--- src/rtl/ntt_ctrl.sv ---
// ntt_ctrl: address and control sequencer for an in-place radix-2 Cooley-Tukey forward NTT.
// Define NTT_CTRL_PERF_CNT_EN to add the cyc_cnt busy-cycle counter output.
module ntt_ctrl #(
    parameter int N_LOG2 = 8,
    parameter int W      = 23
) (
    input  logic              clk,
    input  logic              rst,
    input  logic              start,
    output logic              busy,
    output logic              done,
    output logic [N_LOG2-1:0] ra0,
    output logic [N_LOG2-1:0] ra1,
    input  logic [W-1:0]      rd0,
    input  logic [W-1:0]      rd1,
    output logic [N_LOG2-1:0] tf_addr,
    input  logic [W-1:0]      tf_data,
    output logic [W-1:0]      bu_x,
    output logic [W-1:0]      bu_y,
    output logic [W-1:0]      bu_tf,
    input  logic [W-1:0]      bu_a,
    input  logic [W-1:0]      bu_b,
    output logic              we,
    output logic [N_LOG2-1:0] wa0,
    output logic [N_LOG2-1:0] wa1,
    output logic [W-1:0]      wd0,
    output logic [W-1:0]      wd1,
    output logic [1:0]        dbg_state
`ifdef NTT_CTRL_PERF_CNT_EN
    ,
    output logic [15:0]       cyc_cnt
`endif
);

    localparam int PW = N_LOG2 - 1;
    localparam int SW = (N_LOG2 > 1) ? $clog2(N_LOG2 + 1) : 1;
    localparam logic [N_LOG2-1:0] ONE = N_LOG2'(1);

    typedef enum logic [1:0] {
        IDLE  = 2'd0,
        RUN   = 2'd1,
        DRAIN = 2'd2,
        DONE  = 2'd3
    } state_t;

    state_t            state;
    state_t            state_nxt;
    logic [PW-1:0]     pair;
    logic [SW-1:0]     stage;
    logic              drain_cnt;
    logic              last_pair;
    logic              last_stage;

    logic [SW-1:0]     shamt;
    logic [N_LOG2-1:0] pair_ext;
    logic [N_LOG2-1:0] len_v;
    logic [N_LOG2-1:0] grp;
    logic [N_LOG2-1:0] off;
    logic [N_LOG2-1:0] j_v;

    logic              v1;
    logic              v2;
    logic [N_LOG2-1:0] a1_0;
    logic [N_LOG2-1:0] a1_1;

    assign last_pair  = &pair;
    assign last_stage = (stage == SW'(N_LOG2 - 1));

    always_ff @(posedge clk or posedge rst) begin
        if (rst) begin
            state <= IDLE;
        end else begin
            state <= state_nxt;
        end
    end

    always_comb begin
        state_nxt = state;
        case (state)
            IDLE:    if (start) state_nxt = RUN;
            RUN:     if (last_pair) state_nxt = DRAIN;
            DRAIN:   if (drain_cnt) state_nxt = last_stage ? DONE : RUN;
            DONE:    state_nxt = IDLE;
            default: state_nxt = IDLE;
        endcase
    end

    // pair wraps to 0 on the last issue of a stage, so RUN always restarts at p=0
    always_ff @(posedge clk or posedge rst) begin
        if (rst) begin
            pair      <= '0;
            stage     <= '0;
            drain_cnt <= 1'b0;
        end else begin
            case (state)
                RUN: begin
                    pair      <= pair + PW'(1);
                    drain_cnt <= 1'b0;
                end
                DRAIN: begin
                    drain_cnt <= ~drain_cnt;
                    if (drain_cnt) stage <= stage + SW'(1);
                end
                default: begin
                    pair      <= '0;
                    stage     <= '0;
                    drain_cnt <= 1'b0;
                end
            endcase
        end
    end

    // len = N>>(s+1) = 1<<shamt, group g = p>>shamt, j = g*2*len + (p mod len)
    always_comb begin
        shamt    = SW'(N_LOG2 - 1) - stage;
        pair_ext = {1'b0, pair};
        len_v    = ONE << shamt;
        grp      = pair_ext >> shamt;
        off      = pair_ext & (len_v - ONE);
        j_v      = ((grp << shamt) << 1) + off;
        ra0      = '0;
        ra1      = '0;
        tf_addr  = '0;
        if (state == RUN) begin
            ra0     = j_v;
            ra1     = j_v + len_v;
            tf_addr = (ONE << stage) + grp;
        end
    end

    // Write-back stream: we is the valid of the write stage and carries no ready,
    // the RAM accepts every beat; wa0/wa1 are the read addresses from two cycles earlier.
    always_ff @(posedge clk or posedge rst) begin
        if (rst) begin
            v1   <= 1'b0;
            v2   <= 1'b0;
            a1_0 <= '0;
            a1_1 <= '0;
            wa0  <= '0;
            wa1  <= '0;
        end else begin
            v1   <= (state == RUN);
            a1_0 <= ra0;
            a1_1 <= ra1;
            v2   <= v1;
            wa0  <= a1_0;
            wa1  <= a1_1;
        end
    end

    assign we        = v2;
    assign wd0       = bu_a;
    assign wd1       = bu_b;
    assign bu_x      = rd0;
    assign bu_y      = rd1;
    assign bu_tf     = tf_data;
    assign busy      = (state == RUN) || (state == DRAIN);
    assign done      = (state == DONE);
    assign dbg_state = state;

`ifdef NTT_CTRL_PERF_CNT_EN
    always_ff @(posedge clk or posedge rst) begin
        if (rst) begin
            cyc_cnt <= '0;
        end else if ((state == IDLE) && start) begin
            cyc_cnt <= '0;
        end else if (busy) begin
            cyc_cnt <= cyc_cnt + 16'd1;
        end
    end
`endif

endmodule

--- config.mk ---
export PLATFORM = asap7
export DESIGN_NAME = ntt_ctrl
export DESIGN_NICKNAME = d
export VERILOG_FILES = /design/src/rtl/ntt_ctrl.sv
export SDC_FILE = /design/constraint.sdc
export NUM_CORES = 1
export LEC_CHECK = 0
export BUFFER_PORTS_ARGS = -buffer_cell BUFx2_ASAP7_75t_R
export CAP_MARGIN = 5
export CORE_ASPECT_RATIO = 0.6
export CORE_MARGIN = 1.5
export CORE_UTILIZATION = 42
export CORNER = BC
export DETAILED_ROUTE_END_ITERATION = 6
export PLACE_DENSITY_LB_ADDON = 0.25
export SYNTH_ARGS = -nofsm -noshare
export SYNTH_HDL_FRONTEND = slang
export SYNTH_SLANG_ARGS = --single-unit
--- constraint.sdc ---
# times in ps, capacitances in fF
create_clock -name clk -period 240 [get_ports clk]
set_input_delay 12 -clock clk [delete_from_list [all_inputs] [get_ports clk]]
set_output_delay 12 -clock clk [all_outputs]
set_load 3 [all_outputs]
==> impl_metrics.tcl, run 1 <==
set metrics [dict create \
    outcome "complete, but fails checks" \
    violations "negative setup slack" \
    die_h_um 11.1 \
    cts_max_level 2 \
    critPathMaxFanout 15 \
    place.gp.congestion 0.563 \
    hpwl_um 738 \
    area_growth_pct 7.29 \
    critPathRequiredTime_ps 228 \
    timing.hold.ws_ps 1.93 \
    initial_utilization_pct 43.5 \
    rsz0062_at_grt "true" \
    worstMarginPinSlew_ps 140 \
    syn_area_um2 45.8 \
    max_freq_ghz 3.77 \
    drtPass1Iterations 4 \
    intPower_uw 597 \
    synth_seq_cells 48 \
    multiInputGateArea_um2 15.5 \
    power.switching_uw 349 \
    ant_nets 0 \
    final_cell_mix "INVx1, DFFASRHQNx1, TIEHIx1" \
    crit_slowest_cell "DFFASRHQNx1" \
    maxSlewViolCount 0 \
    ios 278 \
    path_class "reg2out" \
    p_comb_share_pct 42.1 \
    synth_top_area_share_pct 39.8 \
    p_clk_share_pct 17.4 \
    ys_warn_count 1 \
    setup_tns_ps -231 \
    port_buffers 47 \
    power_frac_seq_pct 40.5 \
    wl_per_cell_um 2.22 \
    dieArea_um2 183 \
    hold_class "in2reg" \
    clockRootBuffer "BUFx4" \
    seq_area_um2 18.2 \
    cts.clk_slew.worst_paths_ps 22 \
    finalHoldViolCount 0 \
    clock_latency_ps 44 \
    cp-start-kind "flop" \
    p_leak_uw 0.0294 \
    ys_seq_area_share_pct 39.8 \
    yosys.area.top_type "DFFASRHQNx1" \
    die_w_um 16.5 \
    cts_tree "built" \
    track_usage_pct 6.27 \
    syn_inst 373 \
    grt_pass1_vias 2721 \
    cts.sinks 48 \
    grt_max_degree 29 \
    fill_cells 544 \
    rows 29 \
    crit_family "compound AO/OA/AOI/OAI gates" \
    ys_types 37 \
    synth_area_per_cell_um2 0.123 \
    layout_min_cycle_time_ps 265 \
    path_cells "BUFx10 > NOR2x1 > AO21x1 > AO222x2 > AO32x1 > AO221x1 > BUFx3" \
    slowest_delay_ps 48 \
    fin_util_pct 46.6 \
    worstSetupEndpointType "output port" \
    grt_overflow 0 \
    wirelength_um 987 \
    drc 0 \
    setup_viol 13 \
    switching_share_pct 36.9 \
    crit_buf_inv 2 \
    grt_pass1_wl_mm 1.45 \
    fin_ws_ps -25.4 \
    vdd_ir_drop_max_v 0.00460 \
    cp.arrival_ps 253 \
    drv_cap 0 \
    slew_headroom_pct 56.1 \
    vias_per_cell 7.08 \
    insertedDiodeCount 0 \
    initialDrtViolationCount 89 \
    p_per_area_nw_per_um2 19300 \
    skew_ps 3.16 \
    coreArea_um2 105 \
    nets 503 \
    instances_no_fill 444 \
    layout-drive-gt1-share_pct 42.2 \
    period_share_pct 111 \
    clock_path_buffers 2 \
    synth_area_leaders "DFFASRHQNx1, BUFx2, INVx1" \
    cts_buffers 5 \
    dr_total_vias 3144 \
    place_inst 412 \
]
## power groups by stage
stage | sequential, uW | clock, uW | combinational (uW)
CTS | 382 | 169 | 383
global route | 386 | 177 | 418
floorplan | 384 | 0 | 337
finish | 383 | 164 | 399
detailed placement | 390 | 0 | 366
global placement | 390 | 0 | 365
## per-stage QoR
| step | total power (uW) | instance area (um2) | worst slack, ps |
|---|---|---|---|
| 2_1_floorplan | 721 | 47.8 | 40.5 |
| 3_3_place_gp | 755 | 44.8 | 22.0 |
| 3_5_place_dp | 757 | 44.8 | 19.0 |
| 4_1_cts | 934 | 48.1 | -24.2 |
| 5_1_grt | 981 | 49.1 | -29.6 |
| 6_report | 946 | 49.1 | -25.4 |
## sequential cells by signal, indices dropped and copies added, names as in the netlist, 2 cells and up
signal / count
stage: 4
a1_0: 8
pair: 7
a1_1: 8
wa0: 8
dbg_state: 2
wa1: 8
## synth_stat cells, drive strengths merged
library cell	count
AO22	7
OA21	18
AO32	9
BUF	129
INV	55
OR2	3
AO21	19
AND4	3
AOI21	1
TIEHI	1
XNOR2	1
AO222	2
AND3	11
OR4	2
OA221	2
NAND2	16
AO221	4
NOR2	5
OA31	4
OR3	7
AND2	12
OA211	5
OA33	1
DFFASRHQN	48
OAI22	1
OAI21	4
XOR2	2
OA22	1
## tightest hold or removal path: stages
cell and delay [ps]:
BUFx2 10, AND2x2 12, AO21x1 11, AO22x1 14
## metal layers
metal,track usage (%),routed length [um],up-vias
M1,-,-,1072
M2,16.0,388,1576
M5,1.54,60,94
M4,2.72,141,140
M6,3.69,49,2
M7,0,0,-
M3,8.82,346,260
## cells by family after synthesis
group,after synthesis,share of synthesized area [%]
AO/OA/AOI/OAI,78,20.5
XOR/XNOR,3,1.05
buffers and inverters,184,26.9
flip-flops,48,39.8
other,1,0.0956
AND/OR/NAND/NOR,59,11.7
## final timing paths
kind | end | cells after the start | slack [ps] | from
setup / recovery | ra0[7] | 7 | -25 | stage[0]
hold / removal | dbg_state[0] | 4 | 2 | start
setup reg to reg | pair[6] | 6 | 36 | pair[2]
hold reg to reg | wa1[5] | 1 | 29 | a1_1[5]
max in group asynchronous | wa0[4] | 4 | 159 | rst
min in group asynchronous | wa1[2] | 3 | 6 | rst
## final cells by class
cell class | instances | area share [%]
clock buffer | 5 | 1.04
clock inverter | 3 | 0.534
inverter | 55 | 5.43
multi-input combinational | 140 | 31.6
sequential | 48 | 37.1
tap | 58 | 3.44
tie | 48 | 4.28
timing repair buffer | 87 | 16.6
## repair_timing
| item | CTS | global route |
|---|---|---|
| hold buffers | 1 | 0 |
| gates resized for setup | 22 | 13 |
| setup buffers | 15 | 6 |
| hold endpoints to repair | 8 | 0 |
| pin swaps | 12 | 3 |
| cloned | 2 | 0 |
| setup endpoints to repair | 13 | 17 |
(Power assumes the default switching activity.)
==> inputs of run 2 (changes only) <==
--- a/config.mk
+++ b/config.mk
@@ -5,11 +5,12 @@
 export SDC_FILE = /design/constraint.sdc
 export NUM_CORES = 1
 export LEC_CHECK = 0
+export ABC_AREA = 1
 export BUFFER_PORTS_ARGS = -buffer_cell BUFx2_ASAP7_75t_R
 export CAP_MARGIN = 5
 export CORE_ASPECT_RATIO = 0.6
 export CORE_MARGIN = 1.5
-export CORE_UTILIZATION = 42
+export CORE_UTILIZATION = 43
 export CORNER = BC
 export DETAILED_ROUTE_END_ITERATION = 6
 export PLACE_DENSITY_LB_ADDON = 0.25
==> impl_metrics.tcl, run 2 <==
set metrics [dict create \
    final_common_cell "INVx1" \
    rows 29 \
    grt_pass1_wl_mm 1.47 \
    total_power_uw 992 \
    ys_seq_area_share_pct 37.9 \
    initialDrtViolationCount 110 \
    async_flop_share_pct 100 \
    wl_per_cell_um 2.13 \
    grt_pass1_vias 2674 \
    ys_dominant_reg_cell "DFFASRHQNx1" \
    dieArea_um2 186 \
    cts.clk_slew.worst_paths_ps 21 \
    worstSetupEndpointType "output port" \
    hpwl_um 785 \
    outcome "complete, but fails checks" \
    p_per_area_nw_per_um2 20000 \
    rsz0062_at_grt "true" \
    coreArea_um2 107 \
    clock_path_buffers 2 \
    final_cell_mix "INVx1, DFFASRHQNx1, TIEHIx1" \
    die_w_um 16.6 \
    vias_per_cell 6.58 \
    syn_inst 395 \
    ys_types 30 \
    cts_tree "built" \
    grt-busiest-layer "M2" \
    die_h_um 11.2 \
    cts_buffers 5 \
    grt_overflow 0 \
    dr_total_vias 3022 \
    synth.most_common_cell "BUFx2" \
    grt.m4_usage_pct 2.41 \
    synth_area_leaders "DFFASRHQNx1, BUFx2, INVx1" \
    use_m2_pct 15.1 \
    grt_max_degree 30 \
    layout-drive-gt1-share_pct 34.7 \
    ys_warn_count 1 \
    insertedDiodeCount 0 \
    fin_ws_ps -26.6 \
    ant_nets 0 \
    clock_latency_ps 44 \
    period_share_pct 111 \
    synth_area_per_cell_um2 0.122 \
    cp-start-kind "flop" \
    drc 0 \
    drv_cap 0 \
    cts.sinks 48 \
    layout_min_cycle_time_ps 267 \
    finalHoldViolCount 0 \
    port_buffers 47 \
    synth_top_area_share_pct 37.9 \
    cp.arrival_ps 255 \
    area_growth_pct 3.12 \
    nets 519 \
    place.gp.congestion 0.551 \
    wirelength_um 979 \
    yosys.area.top_type "DFFASRHQNx1" \
    track_usage_pct 6.35 \
    syn_area_um2 48.1 \
    fill_cells 571 \
    initial_utilization_pct 45.1 \
    critPathMaxFanout 10 \
    hold_class "in2reg" \
    slew_headroom_pct 56.7 \
    path_class "reg2out" \
    worstMarginPinSlew_ps 138 \
    synth_commonest_cells "BUFx2, INVx1, DFFASRHQNx1, NAND2x1, NOR2x1" \
    vdd_ir_drop_max_v 0.00395 \
    violations "negative setup slack" \
    ios 278 \
    synth_seq_cells 48 \
    critPathRequiredTime_ps 228 \
    p_leak_uw 0.0272 \
    pre_cts_slack_ps 15.2 \
    max_freq_ghz 3.75 \
    skew_ps 3.19 \
    setup_viol 16 \
    maxSlewViolCount 0 \
    cts_max_level 2 \
    grt.m3_usage_pct 9.12 \
    clockRootBuffer "BUFx4" \
    drtPass1Iterations 3 \
]
run 2: worst paths after layout:
| path | slack (ps) | end | depth (start not counted) | from |
|---|---|---|---|---|
| worst max-delay path | -27 | ra1[7] | 11 | stage[0] |
| worst min-delay path | 6 | dbg_state[0] | 4 | start |
| worst max register to register | 33 | a1_1[3] | 10 | stage[0] |
| worst min register to register | 29 | wa0[3] | 1 | a1_0[3] |
| max in group asynchronous | 163 | stage[1] | 4 | rst |
| min in group asynchronous | 10 | a1_1[6] | 3 | rst |
run 2: power breakdown:
part,switching (uW),internal [uW]
logic,299,191
registers,26.6,304
clock network,99.2,72.5
run 2: repair_timing:
action	in CTS	in global routing
setup buffers	11	3
resized for setup	23	5
hold buffers	2	0
pin swaps	5	3
hold endpoints to repair	8	0
setup endpoints to repair	18	18
run 2: cell type report:
class,count,area [um2],share of cell area (%)
clock inverter,1,0.102,0.206
tie,48,2.10,4.24
inverter,66,3.30,6.65
sequential,48,18.2,36.7
timing repair buffer,76,6.52,13.2
clock buffer,6,0.685,1.38
tap,58,1.69,3.41
multi-input combinational,156,17.0,34.2
run 2: critical path, cell delays in order, from the launching register on:
cell and delay [ps]:
DFFASRHQNx1 45, BUFx10 23, INVx11 11, NAND2x2 8, NAND2x2 12, NAND2x1 13
NAND2x1 17, OAI21x1 11, AOI21x1 15, OAI21x1 14, NAND3x1 15, BUFx3 18
run 2: logic make-up (layout without fill, tap and decap cells):
family,count (synthesis),in the layout,share of synthesized area (%)
other,1,48,0.0910
buffers and inverters,190,149,27.3
DFF,48,48,37.9
AOI/OAI and AO/OA,70,70,15.9
and+or+nand+nor,86,86,18.8
run 2: per-stage QoR:
step | area (um2) | TNS (ps) | std cells | util, % | hold slack, ps
after floorplan | 50.1 | 0 | 442 | - | 30.2
after global placement | 46.6 | 0 | 436 | 43.7 | 24.1
after detailed placement | 46.6 | 0 | 436 | 43.7 | 24.1
after CTS | 49.2 | -291 | 456 | 46.1 | 4.97
after global routing | 49.6 | -473 | 459 | 46.5 | 4.08
final | 49.6 | -330 | 459 | 46.5 | 6.05
run 2: per-layer routing:
layer	share of wire [%]	wire length (um)
M2	40	391
M3	34	335
M4	11	107
M5	6.1	60
M6	8.6	84
M7	0	0
